## config.mk

```make
export PLATFORM = asap7
export DESIGN_NAME = dbus_controller
export DESIGN_NICKNAME = d
export VERILOG_FILES = /design/src/rtl/dbus_controller.sv
export SDC_FILE = /design/constraint.sdc
export NUM_CORES = 1
export LEC_CHECK = 0
export ABC_AREA = 1
export BUFFER_PORTS_ARGS = -buffer_cell BUFx2_ASAP7_75t_R
export CAP_MARGIN = 10
export CORE_AREA = 1 1 15.4 17
export CORNER = TC
export DETAILED_ROUTE_END_ITERATION = 8
export DIE_AREA = 0 0 16.4 18
export HOLD_SLACK_MARGIN = 12.0
export PLACE_DENSITY_LB_ADDON = 0.2
export SLEW_MARGIN = 15
export SYNTH_ARGS = -nofsm -noshare
export SYNTH_HDL_FRONTEND = slang
export SYNTH_SLANG_ARGS = --single-unit
```

## constraint.sdc

```tcl
# times in ps, capacitances in fF
create_clock -name clk_i -period 350 [get_ports clk_i]
set_input_delay 70 -clock clk_i [delete_from_list [all_inputs] [get_ports clk_i]]
set_output_delay 70 -clock clk_i [all_outputs]
set_load 1 [all_outputs]
```

## src/rtl/dbus_controller.sv

```systemverilog
//==============================================================================
// dbus_controller : round-robin arbiter, region decoder and fixed-latency read
// tracker sharing the CPU data bus between m0 (LSU) and m1 (DMA/debug).
// Optional macro DBUS_DECODE_ERR_EN enables decode-error pulses on m0/m1_err_o.
// Revision: 1.0
//==============================================================================
`default_nettype none

module dbus_controller #(
    parameter int READ_LATENCY = 1,
    parameter int REGION_LSB   = 28
) (
    input  logic        clk_i,
    input  logic        reset_i,
    input  logic        m0_req_i,
    input  logic [31:0] m0_addr_i,
    input  logic        m0_wr_i,
    input  logic [31:0] m0_wdata_i,
    input  logic [3:0]  m0_wmask_i,
    input  logic        m1_req_i,
    input  logic [31:0] m1_addr_i,
    input  logic        m1_wr_i,
    input  logic [31:0] m1_wdata_i,
    input  logic [3:0]  m1_wmask_i,
    output logic        m0_gnt_o,
    output logic        m1_gnt_o,
    output logic        m0_rvalid_o,
    output logic        m1_rvalid_o,
    output logic [31:0] m0_rdata_o,
    output logic [31:0] m1_rdata_o,
    output logic        m0_err_o,
    output logic        m1_err_o,
    output logic [8:0]  bus_cs_o,
    output logic [31:0] bus_addr_o,
    output logic [31:0] bus_wdata_o,
    output logic [3:0]  bus_wmask_o,
    input  logic [31:0] bus_rdata_i
);

    typedef enum logic [1:0] {
        S_IDLE   = 2'd0,
        S_ACCESS = 2'd1,
        S_WAIT   = 2'd2
    } state_t;

    localparam logic [1:0] c_LAT_M1 = 2'(READ_LATENCY - 1);

    state_t      state_q;
    logic        last_q;
    logic        owner_q;
    logic        wr_q;
    logic        unmapped_q;
    logic [1:0]  cnt_q;
    logic [8:0]  bus_cs_q;
    logic [31:0] bus_addr_q;
    logic [31:0] bus_wdata_q;
    logic [3:0]  bus_wmask_q;
    logic        rvalid0_q;
    logic        rvalid1_q;
    logic [31:0] rdata0_q;
    logic [31:0] rdata1_q;

    logic        w_gnt0;
    logic        w_gnt1;
    logic [31:0] w_addr;
    logic        w_wr;
    logic [31:0] w_wdata;
    logic [3:0]  w_wmask;
    logic [3:0]  w_region;
    logic [8:0]  w_cs;

    // last_q holds the most recent owner; resetting it to m1 makes m0 preferred.
    assign w_gnt0 = (state_q == S_IDLE) && m0_req_i && (!m1_req_i || last_q);
    assign w_gnt1 = (state_q == S_IDLE) && m1_req_i && (!m0_req_i || !last_q);

    assign w_addr   = w_gnt1 ? m1_addr_i  : m0_addr_i;
    assign w_wr     = w_gnt1 ? m1_wr_i    : m0_wr_i;
    assign w_wdata  = w_gnt1 ? m1_wdata_i : m0_wdata_i;
    assign w_wmask  = w_gnt1 ? m1_wmask_i : m0_wmask_i;
    assign w_region = w_addr[REGION_LSB+3 -: 4];
    assign w_cs     = (w_region <= 4'd8) ? (9'd1 << w_region) : 9'd0;

`ifdef DBUS_DECODE_ERR_EN
    logic err0_q;
    logic err1_q;
`endif

    always_ff @(posedge clk_i) begin
        if (reset_i) begin
            state_q     <= S_IDLE;
            last_q      <= 1'b1;
            owner_q     <= 1'b0;
            wr_q        <= 1'b0;
            unmapped_q  <= 1'b0;
            cnt_q       <= 2'd0;
            bus_cs_q    <= 9'd0;
            bus_addr_q  <= 32'd0;
            bus_wdata_q <= 32'd0;
            bus_wmask_q <= 4'd0;
            rvalid0_q   <= 1'b0;
            rvalid1_q   <= 1'b0;
            rdata0_q    <= 32'd0;
            rdata1_q    <= 32'd0;
`ifdef DBUS_DECODE_ERR_EN
            err0_q      <= 1'b0;
            err1_q      <= 1'b0;
`endif
        end else begin
            rvalid0_q <= 1'b0;
            rvalid1_q <= 1'b0;
`ifdef DBUS_DECODE_ERR_EN
            err0_q    <= 1'b0;
            err1_q    <= 1'b0;
`endif
            case (state_q)
                S_IDLE: begin
                    if (w_gnt0 || w_gnt1) begin
                        owner_q     <= w_gnt1;
                        last_q      <= w_gnt1;
                        wr_q        <= w_wr;
                        unmapped_q  <= (w_region > 4'd8);
                        bus_cs_q    <= w_cs;
                        bus_addr_q  <= w_addr;
                        bus_wdata_q <= w_wdata;
                        bus_wmask_q <= w_wr ? w_wmask : 4'd0;
                        state_q     <= S_ACCESS;
                    end
                end
                S_ACCESS: begin
                    bus_cs_q    <= 9'd0;
                    bus_addr_q  <= 32'd0;
                    bus_wdata_q <= 32'd0;
                    bus_wmask_q <= 4'd0;
                    if (wr_q) begin
                        state_q <= S_IDLE;
`ifdef DBUS_DECODE_ERR_EN
                        if (unmapped_q) begin
                            err0_q <= !owner_q;
                            err1_q <= owner_q;
                        end
`endif
                    end else begin
                        cnt_q   <= c_LAT_M1;
                        state_q <= S_WAIT;
                    end
                end
                S_WAIT: begin
                    if (cnt_q == 2'd0) begin
                        state_q <= S_IDLE;
                        if (owner_q) begin
                            rvalid1_q <= 1'b1;
                            rdata1_q  <= unmapped_q ? 32'd0 : bus_rdata_i;
                        end else begin
                            rvalid0_q <= 1'b1;
                            rdata0_q  <= unmapped_q ? 32'd0 : bus_rdata_i;
                        end
`ifdef DBUS_DECODE_ERR_EN
                        if (unmapped_q) begin
                            err0_q <= !owner_q;
                            err1_q <= owner_q;
                        end
`endif
                    end else begin
                        cnt_q <= cnt_q - 2'd1;
                    end
                end
                default: state_q <= S_IDLE;
            endcase
        end
    end

    assign m0_gnt_o    = w_gnt0;
    assign m1_gnt_o    = w_gnt1;
    assign m0_rvalid_o = rvalid0_q;
    assign m1_rvalid_o = rvalid1_q;
    assign m0_rdata_o  = rdata0_q;
    assign m1_rdata_o  = rdata1_q;
    assign bus_cs_o    = bus_cs_q;
    assign bus_addr_o  = bus_addr_q;
    assign bus_wdata_o = bus_wdata_q;
    assign bus_wmask_o = bus_wmask_q;

`ifdef DBUS_DECODE_ERR_EN
    assign m0_err_o = err0_q;
    assign m1_err_o = err1_q;
`else
    assign m0_err_o = 1'b0;
    assign m1_err_o = 1'b0;
`endif

endmodule

`default_nettype wire

```

==> impl_summary.txt, run 1 <==
----------------------------------------------------
[Setup path]
  FF-to-FF End ... bus_cs_o[7]
  Max stage delay on crit path ... approximately 54 ps
  Register-to-register setup slack ... 54 ps
  Bufs and invs on worst path ... 3
  Category of the critical setup timing path ... reg -> out
  Cells along the critical path ... AND2x2 > INVx4 > NOR2x2 > BUFx12f > BUFx2
  Launch point of the critical path ... state_q[1]
  Data arrival time of the critical path ... 260 ps
  R2R cell count ... 10
  Critical path data required time ... 280 ps
  Critical path depth in cells ... 5
  Crit path max-delay cell type ... DFFHQNx1
  Endpoint of the most critical setup path ... m1_gnt_o
  Largest fanout of any net on the critical path ... 42
  Critical path endpoint category ... primary output
  Family of cells with the greatest summed delay on the critical path ... buffers and inverters
  Kind of start point of the critical path ... flip-flop
  Reg-to-reg critical path startpoint ... state_q[0]

[Global routing]
  Global-route wire length before repair ... 4010 um
  Pin count of the biggest net entering global routing ... 80
  Vias in the first global route ... just over 8000
  Total Routing Usage GR ... about a tenth
  Global route overflow ... 0

[Place]
  Global placement routability congestion ... 0.564
  Total half-perimeter wirelength after legalization and detailed placement ... about 2000 um
  DP Worst Slack ... about 43 ps
  Count of port buffers added during placement ... between 300 and 400

[Synthesis]
  Cell type with the highest aggregate area in the netlist ... DFFHQNx1
  Portion of the post-synthesis area used by sequential elements ... between 30% and 40%
  Mean Syn Cell Area ... 0.122 um^2
  Netlist Area Pre-Place ... 111 um^2
  Gate count of the mapped netlist ... around 910
  Largest cells by area after synthesis ... DFFHQNx1 (40%), OA21x2 (29%), AOI21x1 (8.1%)
  Number of distinct library cells after synthesis ... 25
  Number of flip-flops and latches in the synthesized netlist ... 151
  Number of warning messages in the yosys log ... 1
  Yosys top cell area share ... 39.7%

[Timing]
  Number of pins with negative max-slew slack in the final report ... 0
  Setup Skew ... 5.83 ps
  Total count of hold-check failures in the final report ... 0
  Worst-case headroom to the max-slew limit ... 29.5%
  Final period demand of the worst path ... about 330 ps
  Final period utilization ... 94.2%
  Final setup violation count ... 0
  Transition time at the pin with the least slew margin ... around 230 ps
  Final worst slack ... between 20 and 25 ps
  FMAX ... 3030 MHz
  Unrepaired setup endpoints after global routing ... false
  Final setup TNS ... 0 ps

[Worst hold path]
  Worst Hold Depth ... 3
  Class of the most critical hold timing path ... in -> reg

[Power and ir drop]
  Leak Pwr ... 0.135 uW
  Worst vdd rail ir drop ... between 3000 and 4000 uV
  Power per cell area ... between 10000 and 15000 mW/mm^2

[Detailed routing]
  TritonRoute pass-1 iters ... 4
  Remaining number of nets flagged by the antenna check after routing ... 0
  Overall via count from detail_route ... 8532
  DR WL/cell ... ~2 um
  Number of DRC markers after the initial detailed-route iteration ... 132
  Count of unresolved DRC violations after routing ... 0
  Via-to-Cell Ratio ... 6.40
  Total Routed Length ... 2620 um

[Clock network]
  Number of levels the H-tree was split into ... 4
  Cts bufs inserted ... 17
  Post-CTS Hold Fix Bufs ... 0
  CTS clk-pin slew, worst paths ... ~17 ps
  Clock buffer depth ... 2
  Clock root cell ... BUFx4
  Sink count of the clock tree ... 151
  Clock tree from TritonCTS ... done
  Worst skew pair latency ... about 84 ps

[Status]
  Run status ... completed

[Die]
  Count of boundary I/O pins ... 321
  Y dimension of the die ... between 15 and 20 um
  Die Area ... about 300 um^2
  Die outline width ... 16.4 um
  Std cell rows ... 58
  Total core area ... 225 um^2
  Initial Util ... between 40% and 50%

[Job]
  Number of maximum-capacitance constraint violations ... 0

[Layout]
  Commonest non-fill, non-tap cells in the layout ... BUFx2 (317), OA21x2 (311), INVx1 (159), DFFHQNx1 (151), AOI21x1 (77)
  Number of diodes added for antenna fixing ... 0
  Area growth from synthesis to layout ... 27.3%
  Layout cell share with drive strength beyond 1 ... 60.7%
  Most common cell after layout, fill and taps aside ... BUFx2
  Final nets ... between 1000 and 1500

----------------------------------------------------
-- how the worst min path moves through the flow --
stage                               start              to
after floorplan                  cnt_q[1]        cnt_q[1]
after global placement         unmapped_q      unmapped_q
after detailed placement    m0_rdata_o[9]   m0_rdata_o[9]
after CTS                  bus_rdata_i[3]   m1_rdata_o[3]
after global routing       bus_rdata_i[3]   m1_rdata_o[3]
final                     bus_rdata_i[27]  m0_rdata_o[27]
-- cells in the mapped netlist --
| master | instances |
|---|---|
| OA21x2 | 311 |
| AND2x2 | 40 |
| NAND3x1 | 5 |
| NOR2x2 | 3 |
| AOI21x1 | 77 |
| INVx2 | 4 |
| INVx3 | 1 |
| AND4x1 | 1 |
| DFFHQNx1 | 151 |
| NAND2x2 | 2 |
| AND3x1 | 7 |
| NAND2x1 | 33 |
| OAI21x1 | 10 |
| NOR2x1 | 15 |
| AO21x1 | 12 |
| BUFx6f | 6 |
| INVx1 | 161 |
| AO31x2 | 1 |
| OR3x1 | 1 |
| BUFx2 | 62 |
| NOR3x1 | 4 |
| TIELOx1 | 1 |
| BUFx4f | 1 |
| BUFx3 | 1 |
| AO221x1 | 1 |
-- flip-flops by register name (all words and copies together), names as in the netlist --
name	flops
bus_cs_o	9
m1_rdata_o	32
state_q	2
last_q	1
bus_wdata_o	32
unmapped_q	1
m0_rdata_o	32
m0_rvalid_o	1
cnt_q	2
m1_rvalid_o	1
wr_q	1
owner_q	1
bus_addr_o	32
bus_wmask_o	4
-- kinds of logic (layout without fill, tap and decap cells) --
logic type | after synthesis | in the layout | share of synthesized area, %
AO/OA/AOI/OAI | 412 | 412 | 39.0
buffers and inverters | 236 | 541 | 11.7
flip-flops | 151 | 151 | 39.7
other | 1 | 2 | 0.0394
AND/OR/NAND/NOR | 111 | 111 | 9.61
-- cell type report --
class	instances	area (um^2)
Fill cell	1286	83.6
Multi-Input combinational cell	523	54.0
Sequential cell	151	44.0
Timing Repair Buffer	343	26.0
Inverter	166	7.39
Clock buffer	21	4.65
Tap cell	116	3.38
Clock inverter	11	1.82
Tie cell	2	0.0875
-- report_power, final --
part | total, uW | internal [uW] | switching (uW)
combinational | 430 | 229 | 200
clock | 530 | 301 | 229
sequential | 617 | 588 | 29.1
-- what timing repair did --
item / in CTS / in global routing
pin swaps: 1 / 0
resized for setup: 2 / 1
setup buffers: 2 / 2
setup endpoints to repair: 1 / 1
-- per-layer routing --
layer	routed length (um)	GRT usage, %
M7	0	0
M2	893	21.8
M6	0	0
M4	357	6.09
M3	1150	19.2
M5	213	5.75
-- through the flow --
| stage | instance area (um^2) | hold slack (ps) | total power, uW | std cells | util (%) |
|---|---|---|---|---|---|
| after floorplan | 111 | 66.9 | 955 | 912 | - |
| after global placement | 134 | 66.8 | 1060 | 1297 | 59.7 |
| after detailed placement | 134 | 67.8 | 1060 | 1297 | 59.7 |
| after CTS | 141 | 24.5 | 1580 | 1331 | 62.7 |
| after global routing | 141 | 20.4 | 1620 | 1333 | 62.8 |
| final | 141 | 26.9 | 1580 | 1333 | 62.8 |
-- worst reg2reg max path, delay by kind of cell, from the launching register on --
family,cells,stage delay (ps)
buffers and inverters,3,77
flip-flops,1,55
AND/OR/NAND/NOR,5,115
AO/OA/AOI/OAI,2,37
(Power assumes the default switching activity.)
==> run 2: changes to the inputs <==
CORE_AREA = 1 1 16 17.6   (was 1 1 15.4 17)
DIE_AREA = 0 0 17 18.6   (was 0 0 16.4 18)
PLACE_DENSITY = 0.77   (was not set)
PLACE_DENSITY_LB_ADDON = not set   (was 0.2)
clock period = 281 ps   (was 350 ps; I/O delays follow)
==> run 2 against run 1 <==
The run now ends with setup timing unresolved. Worst setup slack got worse by 33 ps. Power increased by 27%. Sequential power is 25% higher. Register-to-register slack worse by 58 ps. Clock power increased by 21%. Cell count is 6.4% higher. Combinational power up 36%. Routed wire length rose by 5.1%. Hold slack worse by 12 ps. Utilization shrank 2.1 points. Cell area is 5.9% higher. Critical path type unchanged.
==> impl_summary.txt, run 2 (synthesis gave the netlist of run 1 again) <==
----------------------------------------------------
[Power and ir drop]
  Leak Pwr ... 0.146 uW
  Worst vdd rail ir drop ... 4720 uV
  Sequential share of power ... 38.6%
  Share of power burned in combinational logic ... 29.2%
  Power spent charging and discharging nets ... 590 uW
  Power per cell area ... 13400 mW/mm^2
  Proportion of power drawn by the clock network ... 32.2%
  Internal power contribution ... between 1000 and 1500 uW
  Switch share ... between 20 and 30%

[Detailed routing]
  Via-to-Cell Ratio ... 6.42
  Number of DRC markers after the initial detailed-route iteration ... 87
  Total Routed Length ... between 2000 and 3000 um
  Overall via count from detail_route ... 9109
  Remaining number of nets flagged by the antenna check after routing ... 0
  DR WL/cell ... 1.94 um
  TritonRoute pass-1 iters ... 4
  Count of unresolved DRC violations after routing ... 0

[Global routing]
  Global route overflow ... 0
  Total Routing Usage GR ... 10.3%
  Pin count of the biggest net entering global routing ... 73
  M3 Use GR ... 20.3%
  Fraction of M4 tracks used by global routing ... 6.10%
  M2 Track Usage GR ... roughly a fifth
  Busiest layer in global routing ... M3
  Vias in the first global route ... 8762
  Global-route wire length before repair ... 4200 um

[Clock network]
  Cts bufs inserted ... 17
  Number of levels the H-tree was split into ... 4
  CTS clk-pin slew, worst paths ... 19 ps
  Clock root cell ... BUFx4
  Sink count of the clock tree ... 151
  Clock tree from TritonCTS ... done
  Clock buffer depth ... 2
  Worst skew pair latency ... 84 ps

[Timing]
  Total count of hold-check failures in the final report ... 0
  Final worst slack ... -13.0 ps
  Final period utilization ... 105%
  Setup Skew ... 5.56 ps
  Unrepaired setup endpoints after global routing ... true
  FMAX ... 3400 MHz
  Number of pins with negative max-slew slack in the final report ... 0
  Worst Hold Slack ... 15.0 ps
  Transition time at the pin with the least slew margin ... ~140 ps
  Final period demand of the worst path ... 294 ps
  Worst-case headroom to the max-slew limit ... 55.8%
  Final setup violation count ... 10

[Die]
  Initial Util ... 45.1%
  Std cell rows ... 61
  Count of boundary I/O pins ... 321
  Die outline width ... 17 um
  Die Area ... 316 um^2
  Total core area ... 246 um^2
  Y dimension of the die ... roughly 19 um

[Setup path]
  Critical path endpoint category ... primary output
  Max stage delay on crit path ... roughly 53 ps
  Kind of start point of the critical path ... flip-flop
  Critical path data required time ... 225 ps
  Crit path max-delay cell type ... DFFHQNx1
  Data arrival time of the critical path ... between 200 and 250 ps
  Cells along the critical path ... AND2x2 > INVx3 > NOR2x2 > BUFx24 > BUFx6f
  Largest fanout of any net on the critical path ... 2
  Category of the critical setup timing path ... reg -> out

[Place]
  Total half-perimeter wirelength after legalization and detailed placement ... 2060 um
  Global placement routability congestion ... approximately 0.56
  Count of port buffers added during placement ... 318
  Cell area after placement ... 137 um^2

[Layout]
  Number of diodes added for antenna fixing ... 0
  Layout fillers ... 1245
  Non-Filler Cell Area, Final ... between 100 and 150 um^2
  Layout cell share with drive strength beyond 1 ... a little over three fifths
  Multi-input gate area ... 54.0 um^2
  Most common cell after layout, fill and taps aside ... BUFx2
  FF/Latch Area ... between 40 and 50 um^2
  Area growth from synthesis to layout ... 34.8%
  Final nets ... about 1500
  Final design utilization ... 60.8%
  Commonest non-fill, non-tap cells in the layout ... BUFx2 (372), OA21x2 (311), INVx1 (159), DFFHQNx1 (151), AOI21x1 (77)

[Status]
  Violated checks ... setup timing
  Run status ... finished with violations

[Worst hold path]
  Class of the most critical hold timing path ... in -> reg

[Job]
  Number of maximum-capacitance constraint violations ... 0

----------------------------------------------------
run 2: cell types whose count changed in the layout (fill, tap and decap cells not counted), moves of 3 or more:
cell / delta
BUFx2: +55
BUFx3: +7
CKINVDCx5p33: +3
BUFx6f: +9
BUFx4f: +4
run 2: worst max-delay path: cells and delay by family (launching register included):
| family | cells | cell delay (ps) |
|---|---|---|
| flip-flops | 1 | 53 |
| buffers and inverters | 3 | 56 |
| AND/OR/NAND/NOR | 2 | 43 |
run 2: area by class of cell:
class | count | area share (%)
Timing Repair Buffer | 422 | 22.7
Tie cell | 2 | 0.0584
Tap cell | 122 | 2.38
Clock buffer | 21 | 2.96
Inverter | 166 | 4.97
Multi-Input combinational cell | 523 | 36.1
Sequential cell | 151 | 29.4
Clock inverter | 11 | 1.49
run 2: repair_timing:
action,in CTS,in global routing
hold buffers,25,31
gates resized for setup,6,12
setup buffers,6,1
endpoints found under the hold margin,36,38
setup endpoints to repair,2,53
cloned,2,2
pin swaps,2,1
run 2: worst paths after layout:
kind | from | end | slack (ps) | cells after the start
min reg2reg | m0_rdata_o[24] | m0_rdata_o[24] | 69 | 2
max | state_q[0] | m1_gnt_o | -13 | 5
min | m0_wmask_i[0] | bus_wmask_o[0] | 15 | 4
max reg2reg | state_q[0] | bus_cs_o[4] | -5 | 11
run 2: power by group through the flow:
stage,registers (uW),logic (uW),clock network (uW)
5_1_grt,774,612,667
3_5_place_dp,794,553,0
6_report,772,584,643
4_1_cts,773,573,648
3_3_place_gp,794,549,0
2_1_floorplan,788,402,0
run 2: metrics by stage:
stage	total power, uW	worst slack, ps	cells	TNS, ps
final	2000	-13.0	1418	-41.3
after global routing	2050	-24.3	1418	-162
after CTS	1990	-14.3	1384	-21.5
after detailed placement	1350	8.38	1319	0
after global placement	1340	12.6	1319	0
after floorplan	1190	7.26	912	0
run 2: layer usage:
| metal | routed length (um) | share of wire [%] |
|---|---|---|
| M7 | 0 | 0 |
| M4 | 365 | 13 |
| M5 | 151 | 5.5 |
| M6 | 0 | 0 |
| M2 | 947 | 34 |
| M3 | 1290 | 47 |
==> run 3: changes to the inputs <==
--- a/config.mk
+++ b/config.mk
@@ -16,3 +16,4 @@
 export PLACE_DENSITY = 0.77
-export SLEW_MARGIN = 15
+export SKIP_CTS_REPAIR_TIMING = 1
+export SLEW_MARGIN = 20
 export SYNTH_ARGS = -nofsm -noshare
==> constraint.sdc (replaced) <==
# times in ps, capacitances in fF
create_clock -name clk_i -period 281 [get_ports clk_i]
set_input_delay 0 -clock clk_i [delete_from_list [all_inputs] [get_ports clk_i]]
set_output_delay 0 -clock clk_i [all_outputs]
set_load 1 [all_outputs]
==> run 3 against run 2 <==
The flow finishes with violations (hold timing, setup timing). Sequential power about the same. Register-to-register slack barely moved. Utilization increased by 6.1 points. Die area did not move. Critical path type is now reg -> reg. Largest power group unchanged.
==> impl_summary.txt, run 3 (synthesis gave the netlist of run 1 again) <==
----------------------------------------------------
[Timing]
  Transition time at the pin with the least slew margin ... 174 ps
  Total count of hold-check failures in the final report ... 76
  FMAX ... 3490 MHz
  Worst Hold Slack ... -30.0 ps
  Setup Skew ... 6.53 ps
  Unrepaired setup endpoints after global routing ... false
  Final setup violation count ... 22
  Final period demand of the worst path ... 287 ps
  Final setup TNS ... -60.2 ps
  Worst-case headroom to the max-slew limit ... 45.6%
  Final worst slack ... -5.52 ps
  Final period utilization ... 102%
  Number of pins with negative max-slew slack in the final report ... 0

[Layout]
  Area growth from synthesis to layout ... 48.3%
  Commonest non-fill, non-tap cells in the layout ... BUFx2 (587), OA21x2 (311), INVx1 (159), DFFHQNx1 (151), AOI21x1 (77)
  Number of diodes added for antenna fixing ... 0
  Final instance count without filler cells ... 1621
  Layout fillers ... 1101
  Multi-input gate area ... between 50 and 60 um^2
  Layout cell share with drive strength beyond 1 ... about 68%
  Final design utilization ... 66.8%
  FF/Latch Area ... ~44 um^2
  Most common cell after layout, fill and taps aside ... BUFx2
  Final nets ... 1660

[Status]
  Run status ... finished with violations
  Violated checks ... hold timing, setup timing

[Place]
  DP Worst Slack ... 10.2 ps
  Inst Count DP ... 1311
  Total half-perimeter wirelength after legalization and detailed placement ... 2020 um
  Global placement routability congestion ... 0.570
  Count of port buffers added during placement ... 318

[Clock network]
  Sink count of the clock tree ... between 150 and 200
  Cts bufs inserted ... 17
  CTS clk-pin slew, worst paths ... 19 ps
  Clock buffer depth ... 2
  Clock tree from TritonCTS ... done
  Number of levels the H-tree was split into ... 4
  Worst skew pair latency ... 85 ps
  Clock root cell ... BUFx4

[Die]
  Initial Util ... 45.1%
  Count of boundary I/O pins ... approximately 320
  Total core area ... 246 um^2
  Y dimension of the die ... 18.6 um
  Die outline width ... 17 um
  Die Area ... between 300 and 400 um^2
  Std cell rows ... 61

[Setup path]
  Critical path endpoint category ... flip-flop
  Data arrival time of the critical path ... 356 ps
  Category of the critical setup timing path ... reg -> reg
  Register-to-register setup slack ... -6 ps
  Largest fanout of any net on the critical path ... a little under 50
  Reg-to-reg critical path startpoint ... state_q[0]
  Critical path data required time ... 351 ps
  Kind of start point of the critical path ... flip-flop
  Launch point of the critical path ... state_q[0]

[Detailed routing]
  Routed length on M3 ... 1560 um
  Total Routed Length ... between 3000 and 4000 um
  TritonRoute pass-1 iters ... 4
  Overall via count from detail_route ... around 10000
  Remaining number of nets flagged by the antenna check after routing ... 0
  DRT M2 WL ... 1010 um
  Count of unresolved DRC violations after routing ... 0
  M4 Routed Length ... between 300 and 400 um
  Number of DRC markers after the initial detailed-route iteration ... 104
  Via-to-Cell Ratio ... 6.29
  DR WL/cell ... between 1.5 and 2 um

[Global routing]
  Vias in the first global route ... 8378
  Pin count of the biggest net entering global routing ... 80
  Global-route wire length before repair ... between 4000 and 5000 um
  Total Routing Usage GR ... about 10%
  Global route overflow ... 0

[Power and ir drop]
  Power per cell area ... about 13000 mW/mm^2
  Worst vdd rail ir drop ... 4590 uV
  Leak Pwr ... 0.160 uW

[Job]
  Number of maximum-capacitance constraint violations ... 0

[Worst hold path]
  Startpoint of the worst hold path ... m1_wmask_i[2]
  Class of the most critical hold timing path ... in -> reg

----------------------------------------------------
==> run 3: metal layers <==
layer	share of wire [%]	vias to the layer above	global-route usage [%]
M7	0	-	0
M6	0	0	0
M5	5.3	2	4.26
M4	13	191	5.87
M3	50	732	19.1
M2	32	5188	20.3
M1	-	4089	-
==> run 3: worst paths after layout <==
| kind | to | cells past startpoint |
|---|---|---|
| worst min register to register | m0_rdata_o[24] | 2 |
| worst min-delay path | bus_wmask_o[2] | 5 |
| worst max-delay path | bus_addr_o[16] | 8 |
| worst max register to register | bus_addr_o[16] | 8 |
==> run 3: power breakdown <==
group	switching (uW)	leakage, uW	internal [uW]
clock network	304	0.00947	414
registers	37.4	0.0337	731
logic	282	0.116	356
==> run 3: through the flow <==
step	cell area, um^2	total power, uW
2_1_floorplan	111	1190
3_5_place_dp	136	1340
3_3_place_gp	136	1340
5_1_grt	165	2180
4_1_cts	144	2040
6_report	165	2120
==> run 3: cell type report <==
cell class / instances / area share, %
clock buffers: 22 / 3.09
clock inverters: 10 / 1.50
inverters: 166 / 4.49
multi-input cells: 523 / 32.8
flip-flops and latches: 151 / 26.7
well taps: 122 / 2.16
tie cells: 2 / 0.0531
repair buffers: 625 / 29.2
==> run 3: critical path, cell delays in order, from the launching register on <==
cell	delay [ps]
DFFHQNx1	58
AND2x2	32
INVx3	11
NOR2x2	19
BUFx3	25
INVx2	11
BUFx12f	21
OA21x2	39
OA21x2	21
